File: src/rtl/fpf_pkg.sv
// ============================================================================
// fpf_pkg : shared types and helpers for the flattened-priority grant path
// Revision: 1.0
// ============================================================================
`default_nettype none

package fpf_pkg;

  typedef enum logic [1:0] {
    ST_IDLE  = 2'd0,
    ST_ARB   = 2'd1,
    ST_OFFER = 2'd2,
    ST_HOLD  = 2'd3
  } fpf_state_e;

  // Index width that never collapses to zero bits for a single entry.
  function automatic int fpf_clog2(input int value);
    return (value > 1) ? $clog2(value) : 1;
  endfunction

endpackage

`default_nettype wire

File: src/rtl/fpf_rr_pick.sv
// ============================================================================
// fpf_rr_pick : combinational round-robin pick of one request at/after ptr
// Revision: 1.0
// ============================================================================
`default_nettype none

module fpf_rr_pick
  import fpf_pkg::*;
#(
  parameter int N = 24,
  localparam int IW = fpf_clog2(N)
) (
  input  logic [N-1:0]  req_i,
  input  logic [IW-1:0] ptr_i,
  output logic [N-1:0]  grant_o,
  output logic [IW-1:0] idx_o,
  output logic          any_o
);

  localparam int PW = fpf_clog2(2 * N);

  logic [N-1:0]   mask;
  logic [2*N-1:0] dbl;
  logic [PW-1:0]  pos;

  // Lower half holds only requests at/after ptr, so the lowest set bit of the
  // doubled vector is the wrapped round-robin winner.
  always_comb begin
    mask = '0;
    for (int i = 0; i < N; i++) begin
      mask[i] = (IW'(i) >= ptr_i);
    end
    dbl = {req_i, req_i & mask};
    pos = '0;
    for (int k = 2 * N - 1; k >= 0; k--) begin
      if (dbl[k]) pos = PW'(k);
    end
    any_o   = |req_i;
    idx_o   = (pos >= PW'(N)) ? IW'(pos - PW'(N)) : IW'(pos);
    grant_o = '0;
    for (int i = 0; i < N; i++) begin
      grant_o[i] = any_o && (idx_o == IW'(i));
    end
  end

endmodule

`default_nettype wire

File: src/rtl/fpf_grant_scheduler.sv
// ============================================================================
// fpf_grant_scheduler : level-first, round-robin grant with valid/ready offer
// and hold-until-release. Optional macro FPF_GRANT_INREG_EN adds an input
// pipeline register ahead of the capture stage.
// Revision: 1.0
// ============================================================================
`default_nettype none

module fpf_grant_scheduler
  import fpf_pkg::*;
#(
  parameter int N = 24,
  parameter int P = 8,
  localparam int IW = fpf_clog2(N),
  localparam int LW = fpf_clog2(P)
) (
  input  logic            i_clk,
  input  logic            i_rst_n,
  input  logic [N*P-1:0]  i_p_r,
  input  logic            i_p_r_valid,
  output logic            o_p_r_ready,
  output logic            o_grant_valid,
  output logic [N-1:0]    o_grant,
  output logic [IW-1:0]   o_grant_idx,
  output logic [LW-1:0]   o_grant_level,
  input  logic            i_grant_ready,
  input  logic            i_release,
  output logic            o_busy
);

  fpf_state_e             state_q, state_d;
  logic [N*P-1:0]         req_q, req_d;
  logic [P-1:0][IW-1:0]   rr_ptr_q, rr_ptr_d;
  logic [N-1:0]           grant_q, grant_d;
  logic [IW-1:0]          idx_q, idx_d;
  logic [LW-1:0]          level_q, level_d;

  logic [N*P-1:0]         cap_req;
  logic                   cap_valid;
  logic [LW-1:0]          sel_lvl;
  logic [N-1:0]           sel_req;
  logic [N-1:0]           pick_grant;
  logic [IW-1:0]          pick_idx;
  logic                   pick_any;

`ifdef FPF_GRANT_INREG_EN
  logic [N*P-1:0] in_req_q;
  logic           in_valid_q;

  always_ff @(posedge i_clk or negedge i_rst_n) begin
    if (!i_rst_n) begin
      in_req_q   <= '0;
      in_valid_q <= 1'b0;
    end else begin
      in_req_q   <= i_p_r;
      in_valid_q <= i_p_r_valid;
    end
  end

  assign cap_req   = in_req_q;
  assign cap_valid = in_valid_q;
`else
  assign cap_req   = i_p_r;
  assign cap_valid = i_p_r_valid;
`endif

  always_comb begin
    sel_lvl = '0;
    for (int j = 0; j < P; j++) begin
      if (|req_q[j*N +: N]) sel_lvl = LW'(j);
    end
    sel_req = req_q[int'(sel_lvl)*N +: N];
  end

  fpf_rr_pick #(.N(N)) u_pick (
    .req_i   (sel_req),
    .ptr_i   (rr_ptr_q[sel_lvl]),
    .grant_o (pick_grant),
    .idx_o   (pick_idx),
    .any_o   (pick_any)
  );

  always_ff @(posedge i_clk or negedge i_rst_n) begin
    if (!i_rst_n) begin
      state_q  <= ST_IDLE;
      req_q    <= '0;
      rr_ptr_q <= '0;
      grant_q  <= '0;
      idx_q    <= '0;
      level_q  <= '0;
    end else begin
      state_q  <= state_d;
      req_q    <= req_d;
      rr_ptr_q <= rr_ptr_d;
      grant_q  <= grant_d;
      idx_q    <= idx_d;
      level_q  <= level_d;
    end
  end

  always_comb begin
    state_d  = state_q;
    req_d    = req_q;
    rr_ptr_d = rr_ptr_q;
    grant_d  = grant_q;
    idx_d    = idx_q;
    level_d  = level_q;
    case (state_q)
      ST_IDLE: begin
        if (cap_valid) begin
          req_d   = cap_req;
          state_d = ST_ARB;
        end
      end
      ST_ARB: begin
        if (!pick_any) begin
          state_d = ST_IDLE;
        end else begin
          grant_d = pick_grant;
          idx_d   = pick_idx;
          level_d = sel_lvl;
          state_d = ST_OFFER;
        end
      end
      ST_OFFER: begin
        // Release here is deliberately ignored; only the handshake advances.
        if (i_grant_ready) begin
          rr_ptr_d[level_q] = (idx_q == IW'(N - 1)) ? '0 : idx_q + IW'(1);
          state_d = ST_HOLD;
        end
      end
      ST_HOLD: begin
        if (i_release) begin
          grant_d = '0;
          state_d = ST_IDLE;
        end
      end
      default: state_d = ST_IDLE;
    endcase
  end

  assign o_p_r_ready   = (state_q == ST_IDLE);
  assign o_grant_valid = (state_q == ST_OFFER);
  assign o_busy        = (state_q == ST_HOLD);
  assign o_grant       = grant_q;
  assign o_grant_idx   = idx_q;
  assign o_grant_level = level_q;

endmodule

`default_nettype wire

File: config.mk
export PLATFORM = asap7
export DESIGN_NAME = fpf_grant_scheduler
export DESIGN_NICKNAME = d
export VERILOG_FILES = /design/src/rtl/fpf_pkg.sv /design/src/rtl/fpf_rr_pick.sv /design/src/rtl/fpf_grant_scheduler.sv
export SDC_FILE = /design/constraint.sdc
export NUM_CORES = 1
export LEC_CHECK = 0
export BUFFER_PORTS_ARGS = -buffer_cell BUFx2_ASAP7_75t_R
export CAP_MARGIN = 25
export CORE_MARGIN = 1
export CORE_UTILIZATION = 40
export CORNER = TC
export CTS_CLUSTER_DIAMETER = 8
export DETAILED_ROUTE_END_ITERATION = 8
export GPL_TIMING_DRIVEN = 0
export HOLD_SLACK_MARGIN = 12.0
export PLACE_DENSITY = 0.62
export SLEW_MARGIN = 40
export SYNTH_ARGS = -nofsm -noshare
export SYNTH_HDL_FRONTEND = slang
export SYNTH_SLANG_ARGS = --single-unit
File: constraint.sdc
# times in ps, capacitances in fF
create_clock -name i_clk -period 1240 [get_ports i_clk]
set_input_delay 62 -clock i_clk [delete_from_list [all_inputs] [get_ports i_clk]]
set_output_delay 62 -clock i_clk [all_outputs]
set_load 1 [all_outputs]
After elaboration in Yosys (flattened, before gate mapping)
Index checks and enable logic that the tools add are counted.
{"block": "totals", "ff_bits": 266, "input_bits": 197, "output_inout_bits": 35}
{"block": "classes", "n_addsub": 2, "n_mul": 1, "n_lt_le_gt_ge": 28, "n_eq_ne": 31, "shift": 1, "muxes": 70, "bitwise_logic": 1, "reduce_logical": 41}
{"op": "$mux 6", "count": 48}
{"op": "$reduce_or 24->1", "count": 8}
{"op": "$shiftx 192x9->24", "count": 1}
{"op": "$mux 24", "count": 2}
{"op": "$pmux 24 s2", "count": 1}
{"op": "$eq 5x5->1 const B", "count": 9}
{"op": "$bwmux 40", "count": 1}
{"op": "$eq 5x4->1 const B", "count": 8}
{"op": "$ge 4x5->1 const A", "count": 8}
{"op": "$ge 5x5->1 const A", "count": 8}
{"op": "$logic_and 1x1->1", "count": 25}
{"op": "$and 24x24->24", "count": 1}
{"op": "$eq 5x3->1 const B", "count": 4}
{"op": "$ge 3x5->1 const A", "count": 4}
{"op": "$mux 5", "count": 4}
{"op": "$bmux 5 s3", "count": 1}
{"op": "$demux 5 s3", "count": 1}
{"op": "$mux 3", "count": 5}
{"op": "$eq 5x2->1 const B", "count": 2}
{"op": "$ge 1x5->1 const A", "count": 2}
{"op": "$ge 2x5->1 const A", "count": 2}
{"op": "$mux 2", "count": 5}
{"op": "$lt 3x4->1 const B", "count": 2}
{"op": "$pmux 2 s4", "count": 1}
{"op": "other kinds (16)", "count": 22}

Longest topological paths before layout
Gate-level depths: netlist (run 1).
{"block": "depth", "depth_word": 64, "depth_mapped": 23, "depth_no_buf": 17}

Cells and area by module
Synthesis (run 1) repeated with hierarchy kept, for this count alone.
{"block": "unflattened", "hier_cells": 1495, "hier_area_um2": 216.513}
{"module": "fpf_grant_scheduler", "instances": 1, "cells_each": 1269, "area_each_um2": 194.993, "seq_area_each_um2": 100.835}
{"module": "fpf_rr_pick", "instances": 1, "cells_each": 226, "area_each_um2": 21.520, "seq_area_each_um2": 0.000}

Worst setup path before layout (run 1)
Ideal clock, no wire load.
{"block": "synth_timing", "path_kind": "reg2reg", "startpoint": "reg req_q[175]", "endpoint": "reg grant_q[8], in the netlist o_grant[8]", "setup_ps": 27.8, "arrival_time_ps": 634.5, "t_required_ps": 1212.2, "path_slack_ps": 577.7, "path_stages_with_launch": 20, "path_cell_list": "DFFASRHQNx1 AND4x1 AND5x1 AND3x4 BUFx12f OA21x2 OAI21x1 BUFx6f AO211x2 OA211x2 OR4x1 OR3x1 AND2x4 OA211x2 AO21x1 OA31x2 OA211x2 BUFx6f OR4x1 OAI22x1"}
{"block": "synth_between", "elab_chain_len": 58, "word_cells_on_any_way": 89, "cone_classes": "add/sub: 1; mul: 1; order compare: 25; eq/ne: 2; shift: 1; mux: 54; bitwise: 1; reduce/logical: 4"}
{"element": "start, declared", "line": "fpf_grant_scheduler.sv:32", "text": "logic [N*P-1:0] req_q, req_d;"}
{"element": "start signal, assigned", "line": "fpf_grant_scheduler.sv:93", "text": "req_q <= req_d;"}
{"element": "$reduce_or 24->1", "line": "fpf_grant_scheduler.sv:70", "text": "if (|req_q[j*N +: N]) sel_lvl = LW'(j);"}
{"element": "$mux 3", "line": "fpf_grant_scheduler.sv:70"}
{"element": "$mul 3x2->5", "line": "fpf_grant_scheduler.sv:72", "text": "sel_req = req_q[int'(sel_lvl)*N +: N];"}
{"element": "$shiftx 192x9->24", "line": "fpf_grant_scheduler.sv:72"}
{"element": "$mux 6 (48 in series)", "line": "fpf_rr_pick.sv:36", "text": "if (dbl[k]) pos = PW'(k);"}
{"element": "$sub 5x5->5 or $ge 6x5->1 (tied branches)", "line": "fpf_rr_pick.sv:39", "text": "idx_o = (pos >= PW'(N)) ? IW'(pos - PW'(N)) : IW'(pos);"}
{"element": "$mux 5", "line": "fpf_rr_pick.sv:39"}
{"element": "$eq 5x4->1", "line": "fpf_rr_pick.sv:42", "text": "grant_o[i] = any_o && (idx_o == IW'(i));"}
{"element": "$logic_and 1x1->1", "line": "fpf_rr_pick.sv:42"}
{"element": "$mux 24", "line": "fpf_grant_scheduler.sv:116", "text": "if (!pick_any) begin"}
{"element": "$pmux 24 s2", "line": "fpf_grant_scheduler.sv:108", "text": "case (state_q)"}
{"element": "end signal, assigned", "line": "fpf_grant_scheduler.sv:95", "text": "grant_q <= grant_d;"}
{"element": "end, declared", "line": "fpf_grant_scheduler.sv:34", "text": "logic [N-1:0] grant_q, grant_d;"}
Parallel ways exist; a longest one is shown, timed or not. The select of a mux whose other input is x is not followed.
A chain may end at the register's enable or synchronous reset.

Worst setup path in the final report (run 1)
{"block": "layout_timing", "startpoint": "reg req_q[161]", "endpoint": "reg grant_q[1], in the netlist o_grant[1]"}
{"block": "layout_between", "elab_chain_len": 59, "word_cells_on_any_way": 90, "cone_classes": "add/sub: 1; mul: 1; order compare: 25; eq/ne: 2; shift: 1; mux: 55; bitwise: 1; reduce/logical: 4"}
{"element": "$reduce_or 24->1", "line": "fpf_grant_scheduler.sv:70"}
{"element": "$mux 3 (2 in series)", "line": "fpf_grant_scheduler.sv:70"}
{"element": "$mul 3x2->5", "line": "fpf_grant_scheduler.sv:72"}
{"element": "$shiftx 192x9->24", "line": "fpf_grant_scheduler.sv:72"}
{"element": "$mux 6 (48 in series)", "line": "fpf_rr_pick.sv:36"}
{"element": "$sub 5x5->5 or $ge 6x5->1 (tied branches)", "line": "fpf_rr_pick.sv:39"}
{"element": "$mux 5", "line": "fpf_rr_pick.sv:39"}
{"element": "$eq 5x1->1", "line": "fpf_rr_pick.sv:42"}
{"element": "$logic_and 1x1->1", "line": "fpf_rr_pick.sv:42"}
{"element": "$mux 24", "line": "fpf_grant_scheduler.sv:116"}
{"element": "$pmux 24 s2", "line": "fpf_grant_scheduler.sv:108"}
Parallel ways exist; a longest one is shown, timed or not. The select of a mux whose other input is x is not followed.

==> summary by stage, run 1 <==
Run status
The flow ran to the end, and the final reports show no timing, DRC or antenna violations.

STA
The slack of the critical path is 464 ps. In this run the tightest slew margin relative to its limit is 0.534. For the pin with the worst max-slew slack, the measured transition is 149 ps.

The timing-limited maximum frequency is 1.29 GHz. Setup violations remaining at the end of the flow were counted as 0. The number of pins with negative max-slew slack in the final report came to 0. Setup repair after global routing left no endpoint under its margin. For the finished layout, the period the worst path requires is 776 ps. The number of endpoints with negative hold slack in the final report is 0. The accumulated negative setup slack is 0 ps. The setup clock skew after layout is 13.9 ps. The final period utilization is 0.626.

Power and ir drop
The power per unit of standard cell area is 4950 nW/um^2. VDD sags by at most 1890 uV. For this design the static power due to leakage is 226 nW. Total power for the finished layout comes to 1.51 mW.

Route
Dividing the detail-routed wire length by the instance count gives 2.58 um. For this block, the initial DRC count from the detailed router was 501. The total wire length after detailed routing is 7.07 mm. The ratio of routed vias to standard cells is 7.34. The number of vias after detailed routing is 20100. The number of nets still failing antenna checks after routing is 0. The count of TritonRoute iterations in the first routing pass is 4. After detailed routing, the number of remaining DRC violations is 0.

Global route
The maximum number of pins on one net before global-route repair is 67. The first global-routing pass estimated 10.3 mm of wire. The number of global-route vias before repair is 18200. Summed over all layers, the global routing overflow is 0. The overall fraction of global-route tracks in use is 0.127.

Worst hold path
The path with the worst hold slack has its endpoint at req_q[96]. In this run the most critical hold path is launched from i_p_r[96]. The number of cells on the worst hold path is 4.

The min-delay analysis places its worst path in the category input port to flip-flop.

Setup path
Along the worst path, the maximum fanout reaches 10. In this run the critical register-to-register path is captured at o_grant[1]. The count of cells along the worst register-to-register path is 20. The startpoint identified for the worst register-to-register timing path is req_q[161]. The startpoint kind of the worst setup timing path is a flip-flop. For the worst setup path, the data arrival time is 851 ps. The path type of the worst setup path is flip-flop to flip-flop. The required time reported for the critical path endpoint is 1315 ps. The kind of end point of the critical path is a flip-flop. The setup slack of the most critical reg-to-reg path is 464 ps.

Cells and area
The number of antenna cells inserted is 0. At the end of the flow, the number of nets in the layout was 2742. The fraction of layout cells with a size suffix above 1 is 0.425. Registers take 101 um^2. Once layout is done, the placed cells without fillers occupy 306 um^2. The final cell count without fillers is 2739. The area growth from synthesis to layout is 37.4%. The number of fill cells is 2767. The footprint of the multi-input gates is 108 um^2.

Synthesis
The sequential element share of the synthesized area is 0.453. The number of distinct library cell variants in the gate-level netlist after synthesis is 41. The total number of yosys warnings is 1. After synthesis the netlist holds a flip-flop and latch count of 266.

Averaged over all synthesized cells, the footprint is 0.144 um^2. The post-synthesis instance area is 223 um^2. DFFASRHQNx1 takes more of the synthesized area than any other cell. For this run, the leading register cell type out of synthesis is DFFASRHQNx1. Yosys attributes the largest share of cell area to DFFASRHQNx1 45%, AO21x1 10%, NOR2x1 8.7%. The number of cells produced by synthesis is 1541.

The share of flip-flops with an asynchronous set or reset after synthesis is 1.00. The share of synthesized area in the top cell type comes to 0.453.

Clock tree
Counting along the longest clock path gives a buffer depth of 3. The number of levels the H-tree was split into is 1. For the worst-skew pair, the clock arrives at the later sink with an insertion delay of 104 ps. Post-CTS timing repair inserted 0 buffers for setup. The CTS sink count is 266. Counting the buffers created by CTS gives 26. The CTS tree is done. Gates resized during post-CTS repair numbered 0. The cell sitting at the root of the clock tree is a BUFx8.

The clock edge transition at the registers on the reported setup and hold paths is 16 ps.

Run
Across the run, the number of max-cap violations was 0.

Placement
Counting tap cells, the placed design contains a total of 2215 instances. At the placement stage, the worst setup path has a slack of 493 ps. The number of input and output port buffers inserted is 231.

The weighted congestion at the end of routability-driven global placement is 0.665. The placed instance area is 258 um^2. The total half-perimeter wirelength after legalization and detailed placement is 5.25 mm.

Floorplanning
The placement row count is 87. The floorplan die area is 655 um^2. The initial utilization of the core area, before any placement, comes to 0.402. 232 I/O pins were placed. The vertical extent of the die is 25.6 um.

The placeable core area is 553 um^2. The width of the chip is 25.6 um.
==> stage by stage <==
step	hold slack, ps	utilization
2_1_floorplan	40.8	-
3_3_place_gp	57.3	0.463
3_5_place_dp	58.8	0.466
4_1_cts	12.0	0.548
5_1_grt	11.8	0.553
6_report	14.6	0.553
==> Yosys cell counts, types with 2 or more instances <==
| cell type | number |
|---|---|
| INVx1 | 75 |
| AND3x1 | 39 |
| OA22x2 | 3 |
| OR4x1 | 10 |
| OAI21x1 | 48 |
| AND3x4 | 2 |
| AO32x2 | 3 |
| OA211x2 | 56 |
| OR2x2 | 13 |
| NAND2x2 | 2 |
| NAND3x1 | 38 |
| AO221x1 | 4 |
| DFFASRHQNx1 | 266 |
| OAI22x1 | 5 |
| NAND2x1 | 78 |
| OA21x2 | 90 |
| AOI21x1 | 9 |
| AND5x1 | 22 |
| BUFx4f | 2 |
| AO21x1 | 258 |
| AND4x1 | 30 |
| BUFx3 | 15 |
| AO32x1 | 35 |
| BUFx2 | 86 |
| BUFx6f | 12 |
| NOR2x1 | 221 |
| AND2x2 | 26 |
| OR3x1 | 64 |
| AOI211x1 | 6 |
| AO211x2 | 12 |
==> worst max path at each step <==
stage | start | to | cells after the start
final | req_q[161] | o_grant[1] | 20
after global routing | req_q[179] | o_grant[5] | 20
after CTS | req_q[179] | o_grant[1] | 20
after detailed placement | req_q[156] | o_grant[1] | 20
after global placement | req_q[161] | o_grant[1] | 20
after floorplan | req_q[175] | o_grant[8] | 19
==> layout make-up <==
type	count	share of cell area
Clock inverter	21	0.0168
Tie cell	266	0.0380
Inverter	76	0.0109
Tap cell	174	0.0166
Multi-Input combinational cell	1082	0.355
Timing Repair Buffer	711	0.175
Sequential cell	266	0.330
Clock buffer	27	0.0265
Buffer	116	0.0321
==> critical path, cell delays in order, from the launching register on <==
cell	delay [ps]
DFFASRHQNx1	79
AND4x1	39
AND5x1	48
AND3x1	35
BUFx6f	26
AND4x1	39
BUFx3	37
BUFx6f	31
BUFx3	38
OAI21x1	21
AO32x1	55
AOI211x1	36
AND2x2	29
OA21x2	23
OA211x2	26
AOI211x1	18
OA211x2	38
OA21x2	28
NOR2x1	19
AND3x1	39
AO32x2	32
==> layer usage <==
layer | GRT usage | wire length (um) | vias to the layer above
M1 | - | - | 7187
M2 | 0.281 | 2410 | 11100
M3 | 0.279 | 3680 | 1581
M4 | 0.0305 | 735 | 216
M5 | 0.0262 | 244 | 0
M6 | 0 | 0 | 0
M7 | 0 | 0 | -
==> layout by cell type, fill, tap and decap left out, types with 13 or more instances in the layout <==
cell type / instances
OA211x2: 56
AND5x1: 22
BUFx2: 792
BUFx3: 15
DFFASRHQNx1: 266
OA21x2: 90
OR3x1: 64
AND2x2: 26
OAI21x1: 48
AO32x1: 35
TIEHIx1: 266
BUFx16f: 23
OR2x2: 13
NAND2x1: 78
NOR2x1: 221
AO21x1: 258
AND3x1: 39
AND4x1: 30
NAND3x1: 38
INVx1: 75
==> registers in the layout, summed over array words and instances (netlist names) <==
register	cells
o_grant	24
o_grant_idx	5
rr_ptr_q	40
req_q	192
o_grant_level	3
state_q	2
==> power by group <==
part           leakage, nW  switching, mW  total [mW]  internal (mW)
Clock                 17.0          0.136       0.290          0.155
Combinational          163          0.319       0.673          0.354
Sequential            46.3          0.134       0.550          0.416
Total                  226          0.588        1.51          0.925
==> cell families (layout without fill, tap and decap cells) <==
family                    after synthesis  after routing  synth area share
xor gates and xnor gates                1              1          0.000721
DFF                                   266            266             0.453
buffers and inverters                 192            951            0.0592
and+or+nand+nor                       547            547             0.235
AOI/OAI and AO/OA                     534            534             0.252
other                                   1            266          0.000197
==> repair_timing <==
item                                    in CTS  in global routing
hold buffers                               435                 41
hold endpoints to repair                   229                 41
endpoints found under the setup margin       0                  0
(Power assumes the default switching activity.)
==> run 2: changes to the inputs <==
Clock period 1240 ps to 728 ps, I/O delays scaled along.
==> run 2 against run 1 <==
  * Maximum frequency grew 6.9%
  * Utilization rose by 5.2 points
  * Non-clock buffer count is 372 higher
  * Global-route usage up 0.27 points
  * Routed wire length is 10% higher
  * First-iteration DRC count decreased by 10%
  * Sequential share of layout area decreased by 2.9 points
  * Total power up 88%
  * Critical endpoint is now o_grant[5]
==> summary by stage, run 2 (synthesis gave the netlist of run 1 again) <==
Run status
The flow ran to the end, and the final reports show no timing, DRC or antenna violations.

STA
The number of pins with negative max-slew slack in the final report is 0. Setup violations remaining at the end of the flow were counted as 0. Derived from the worst setup path, the maximum achievable clock frequency is 1.38 GHz. The accumulated negative setup slack is 0 ps. The routed design could run at a clock period as short as 726 ps. Measured against its own limit, the worst slew margin works out to 0.453. The final period utilization is 0.997. On the final layout, the worst hold slack is 15.0 ps. For the pin with the worst max-slew slack, the measured transition is 175 ps. For the final database, setup skew stands at 15.2 ps. The number of endpoints with negative hold slack in the final report is 0.

Placement
The placed instance area is 258 um^2. The number of input and output port buffers inserted is 231. The weighted congestion at the end of routability-driven global placement is 0.665. After detailed placement, the design holds a cell count of 2215. Detailed placement ended at an HPWL of 5.25 mm.

Setup path
The path type of the worst setup path is flip-flop to flip-flop. The worst register-to-register path ends at o_grant[5]. The count of cells along the worst register-to-register path is 19. For the worst setup path, the data required time is 802 ps. Data on the critical path arrives at its endpoint at 800 ps.

The standard cell with the maximum stage delay on the critical path is DFFASRHQNx1. The delay of the slowest critical-path stage is 66 ps. The setup slack of the most critical reg-to-reg path is 2 ps. The worst register-to-register path begins at req_q[147].

STA classifies the critical path endpoint as a flip-flop. The most frequent cell on the critical path is OA211x2. Traced cell by cell, the critical path runs through AND4x1, AND5x1, AND3x1, BUFx6f, NAND2x2, BUFx2, BUFx3, OR3x1, NAND3x1, AO32x1, NOR2x1, OA211x2, OA21x2, OA211x2, AOI211x1, OA211x2, OA211x2, AND3x2, AO32x2. STA classifies the critical path startpoint as a flip-flop. The maximum fanout count along the critical path is 10.

Power and ir drop
For this design the ratio of total power to cell area is 8490 nW/um^2. Summing internal, switching and leakage power gives 2.84 mW. IR analysis of the VDD net gives a maximum drop of 3210 uV. For this design the static power due to leakage is 258 nW.

Cells and area
The number of antenna diodes in the final layout is 0. Of the cells placed in the final design, the portion with a size suffix greater than 1 is 0.501. The design area is 335 um^2. The net count of the finished layout is 3114.

Leaving out fill and tap cells, the most frequent cell in the layout is BUFx2. The synthesis-to-layout area growth is 50.5%. The filler cells instantiated in the layout total 2583. The register with the most flip-flops in the final layout is req_q. Summing all multi-input logic gate instances after layout gives 109 um^2. Once layout is complete, the cells apart from fillers number 3111. The area taken by flip-flops and latches is 101 um^2. The number of flip-flops under the largest register name is 192.

In the layout the commonest cells are 1082 x BUFx2, 266 x DFFASRHQNx1, 266 x TIEHIx1.

Global route
The first global-routing pass estimated 10.5 mm of wire. Entering global routing, the biggest net connects 67 pins. The total congestion overflow is 0. The number of global-route vias before repair is 18400. In the global route stage, overall resource usage came out at 0.130.

Clock tree
The insertion delay to the later sink of the worst-skew pair is 104 ps. Clock tree synthesis inserted a total of 26 buffers. The cell at the root of the clock tree is BUFx8. The CTS sink count is 266. The number of levels the H-tree was split into is 1.

The maximum clock path buffer count is 3. The CTS tree is done. The clock edge transition at the registers on the reported setup and hold paths is 22 ps.

Route
Across all layers, the routed design uses 22200 vias. After detailed routing, the average wire length per cell comes to 2.50 um. The number of DRC violations after detailed routing is 0. For this block, the initial DRC count from the detailed router was 451. The count of TritonRoute iterations in the first routing pass is 4.

The final layout contains routed wiring with a total length of 7.78 mm. The wire length on M2 is 2.44 mm. In the detailed route, the total length drawn on M3 is 4.12 mm. In the routed layout, each cell is associated on average with a via count of 7.14. The detail route stage leaves a number of antenna-violating nets equal to 0. Wire segments on M4 add up to 900 um in the final route.

Worst hold path
The worst hold-check path type is input port to asynchronous set/reset pin.

Floorplanning
The starting density of the core is 0.402. Measured along the y axis, the die boundary spans 25.6 um. The placeable core area is 553 um^2.

The floorplan step set the die width to 25.6 um. The number of ports placed on the die boundary is 232. Row generation in the floorplan step produced 87 rows. The floorplan step defined a die boundary enclosing 655 um^2.

Run
The reported max-cap violation count is 0.
[run 2: cell type report]
type	count	share of cell area
clock buffer	27	0.0242
multi-input combinational	1082	0.325
tie	266	0.0347
timing repair buffer	1085	0.244
sequential	266	0.301
buffer	114	0.0308
clock inverter	21	0.0153
inverter	76	0.00997
tap	174	0.0152
[run 2: critical path, delay by kind of cell, from the launching register on]
| family | cells | cell delay [ps] |
|---|---|---|
| AND/OR/NAND/NOR | 8 | 257 |
| buffers and inverters | 3 | 107 |
| flip-flops | 1 | 66 |
| AO/OA/AOI/OAI | 8 | 255 |
[run 2: repair_timing]
item | in CTS | in global routing
hold buffers | 459 | 318
endpoints found under the setup margin | 22 | 25
pin swaps | 2 | 11
setup buffers | 27 | 46
hold endpoints to repair | 357 | 206
resized for setup | 9 | 25
[run 2: how the worst max path moves through the flow]
stage	from	end	cells after the start
after global routing	req_q[147]	o_grant[1]	21
after global placement	req_q[161]	o_grant[1]	20
after floorplan	req_q[175]	o_grant[8]	19
after CTS	req_q[147]	o_grant[1]	22
final	req_q[147]	o_grant[5]	19
after detailed placement	req_q[156]	o_grant[1]	20
[run 2: power breakdown]
part	leakage (nW)	internal (mW)	total, mW	switching [mW]
logic	195	0.789	1.43	0.640
registers	46.3	0.709	0.919	0.210
clock network	17.0	0.264	0.495	0.232
[run 2: routing by layer]
| metal | GRT usage | up-vias | part of all wire |
|---|---|---|---|
| M6 | 0 | 0 | 0 |
| M7 | 0 | - | 0 |
| M2 | 0.281 | 12100 | 0.31 |
| M5 | 0.0279 | 0 | 0.040 |
| M1 | - | 7931 | - |
| M3 | 0.288 | 1921 | 0.53 |
| M4 | 0.0328 | 264 | 0.12 |
[run 2: stage by stage]
stage | util | setup slack [ps]
2_1_floorplan | - | 65.7
3_3_place_gp | 0.463 | -18.5
3_5_place_dp | 0.466 | -19.2
4_1_cts | 0.555 | 0.125
5_1_grt | 0.605 | -2.49
6_report | 0.605 | 1.85
==> run 3: changes to the inputs <==
Settings changed: SETUP_SLACK_MARGIN from default to 15.0.
==> run 3 against run 2 <==
  * Sequential share of layout area shrank 0.34 points
  * Critical path type unchanged
  * Critical endpoint is now o_grant[1]
  * Design area grew 1.1%
  * Total power is 2.2% higher
  * Sequential power down 0.4%
==> summary by stage, run 3 (synthesis gave the netlist of run 1 again) <==
Cells and area
Leaving out fill and tap cells, the most frequent cells in the layout are 1074 x BUFx2, 266 x DFFASRHQNx1, 266 x TIEHIx1. The most frequent standard cell in the layout excluding fill and tap cells is BUFx2. From synthesis to final layout, the design area changed by 52.2%.

The number of antenna diodes in the final layout is 0. Of the cells placed in the final design, the portion with a size suffix greater than 1 is 0.506. The number of flip-flops under the largest register name is 192.

The total number of nets in the final design is 3138. The largest register by flop count is req_q. The design area is 339 um^2. Fill cells in the final layout number 2592. The final core area utilization is 0.612.

Clock tree
The CTS tree is done. At the later pin of the worst-skew pair, clock insertion delay measures 104 ps. CTS built an H-tree with a depth of 1. The total CTS buffers is 26. The clock edge transition at the registers on the reported setup and hold paths is 18 ps. The maximum clock path buffer count is 3. The cell at the root of the clock tree is BUFx8. The CTS sink count is 266.

Placement
The weighted congestion at the end of routability-driven global placement is 0.665. The total half-perimeter wirelength after legalization and detailed placement is 5.25 mm. The placed instance area is 258 um^2. Before CTS, the worst setup slack after placement is -19.2 ps.

In this run the tool buffered the top-level ports with 231 buffer cells.

STA
Setup violations remaining at the end of the flow were counted as 0. The number of pins with negative max-slew slack in the final report is 0. In this run the tightest slew margin relative to its limit is 0.457. Clock skew on the completed layout was measured at 15.2 ps.

Setup repair after global routing could not meet its margin everywhere. In the finished design, the share of the clock period the worst path needs comes to 0.981. The slew of the pin with the lowest slew margin is 174 ps. The timing-limited maximum frequency is 1.40 GHz.

The number of endpoints with negative hold slack in the final report is 0. In the final timing run, aggregate negative setup slack is 0 ps. The slack of the critical path is 13.5 ps. The routed design could run at a clock period as short as 715 ps.

Setup path
The critical path goes through AND4x1, AND5x1, AND3x4, OA21x2, OAI21x1, BUFx6f, BUFx6f, OR4x1, OA211x2, OA211x2, OA211x2, OR3x1, AO211x2, AO31x2, OA21x2, OA22x2, BUFx6f, OR2x2, OAI22x1, AO32x2. STA classifies the critical path endpoint as a flip-flop. The family of cells with the greatest summed delay on the critical path is compound AO/OA/AOI/OAI gates. The total stage count of the critical path is 20. The largest single stage delay on the critical path is 70 ps. The critical path ends at o_grant[1]. STA classifies the critical path startpoint as a flip-flop. The count of cells along the worst register-to-register path is 20.

The maximum fanout count along the critical path is 8. The launching element of the worst setup path is req_q[125]. The required time reported for the critical path endpoint is 802 ps. The largest individual stage delay along the critical path comes from the cell DFFASRHQNx1. The worst register-to-register path ends at o_grant[1]. The setup slack of the most critical reg-to-reg path is 13 ps. The launch point of the worst reg-to-reg path is req_q[125]. For the worst setup path, the data arrival time is 789 ps. The combined buffer and inverter count along the critical path is 3.

The path type of the worst setup path is flip-flop to flip-flop.

Run
The reported max-cap violation count is 0.

Power and ir drop
The static power due to leakage is 266 nW. Dividing total power by cell area gives a power density of 8580 nW/um^2. The worst vdd rail ir drop is 3510 uV.

Floorplanning
Row generation in the floorplan step produced 87 rows. The starting density of the core is 0.402. The die is 25.6 um wide.

The vertical extent of the die is 25.6 um. 232 I/O pins were placed. The floorplan die area is 655 um^2. The floorplan step defined a core boundary enclosing 553 um^2.

Route
The number of nets still failing antenna checks after routing is 0. In this run, the number of DRC markers left after iteration 0 of detailed routing was 484. Dividing the detail-routed via count by the number of cells gives 7.20. For this block, the routed nets add up to 7.95 mm of wire. In the final routing, the length of wire on M2 measures 2.43 mm. In the detailed route, the total length drawn on M4 is 958 um. The number of vias after detailed routing is 22600. The routed length on M3 is 4.19 mm. The wire length per cell is 2.54 um. The number of DRC violations after detailed routing is 0. The count of TritonRoute iterations in the first routing pass is 4.

Global route
In the global route stage, overall resource usage came out at 0.131. The number of global-route vias before repair came to 18500. After global routing the overflow that remains totals 0. Entering global routing, the biggest net connects 67 pins.

The first global-routing pass estimated 10.6 mm of wire.

Run status
The flow ran to the end, and the final reports show no timing, DRC or antenna violations.

Worst hold path
The worst hold-check path type is input port to asynchronous set/reset pin.
## run 3: changes by cell type in the layout (fill, tap and decap cells not counted), sizes merged
cell  before   now
BUF     1226  1250
## run 3: area by class of cell
type,instances,area (um^2),share of cell area
plain buffers,115,11.3,0.0334
clock buffers,27,8.11,0.0239
clock inverters,21,5.13,0.0152
inverters,76,3.34,0.00986
multi-input cells,1082,109,0.323
flip-flops and latches,266,101,0.298
well taps,174,5.07,0.0150
tie cells,266,11.6,0.0344
repair buffers,1108,83.9,0.248
## run 3: power by group
| group | internal [mW] | switching [mW] |
|---|---|---|
| registers | 0.709 | 0.207 |
| clock network | 0.264 | 0.233 |
| logic | 0.830 | 0.662 |
## run 3: per-layer routing
metal	share of wire	global-route usage
M6	0.00013	0
M4	0.12	0.0298
M7	0.00075	0
M2	0.31	0.285
M5	0.046	0.0328
M3	0.53	0.289
## run 3: what timing repair did
| action | 4_1_cts | 5_1_grt |
|---|---|---|
| endpoints found under the hold margin | 357 | 206 |
| gates resized for setup | 29 | 41 |
| pin swaps | 4 | 37 |
| setup buffers | 42 | 51 |
| setup endpoints to repair | 28 | 25 |
| gates cloned | 0 | 3 |
| hold buffers | 462 | 315 |
## run 3: worst min-delay path: cells and delay by family
family | cells | cell delay (ps)
buf+inv | 4 | 116
## run 3: worst min path at each step
stage | from | end | slack (ps) | cells past startpoint
5_1_grt | i_rst_n | rr_ptr_q[23] | 16 | 4
3_5_place_dp | i_rst_n | rr_ptr_q[23] | 45 | 1
3_3_place_gp | o_grant[13] | o_grant[13] | 57 | 1
6_report | i_rst_n | rr_ptr_q[23] | 15 | 4
2_1_floorplan | i_rst_n | o_grant[0] | 15 | 0
4_1_cts | i_p_r[123] | req_q[123] | -43 | 2
## run 3: metrics by stage
step	hold WS, ps	total power [mW]	instances
after floorplan	15.2	1.76	1806
after global placement	57.3	1.98	2211
after detailed placement	44.7	1.99	2215
after CTS	-42.5	2.70	2767
after global routing	16.4	2.98	3135
final	15.0	2.90	3135
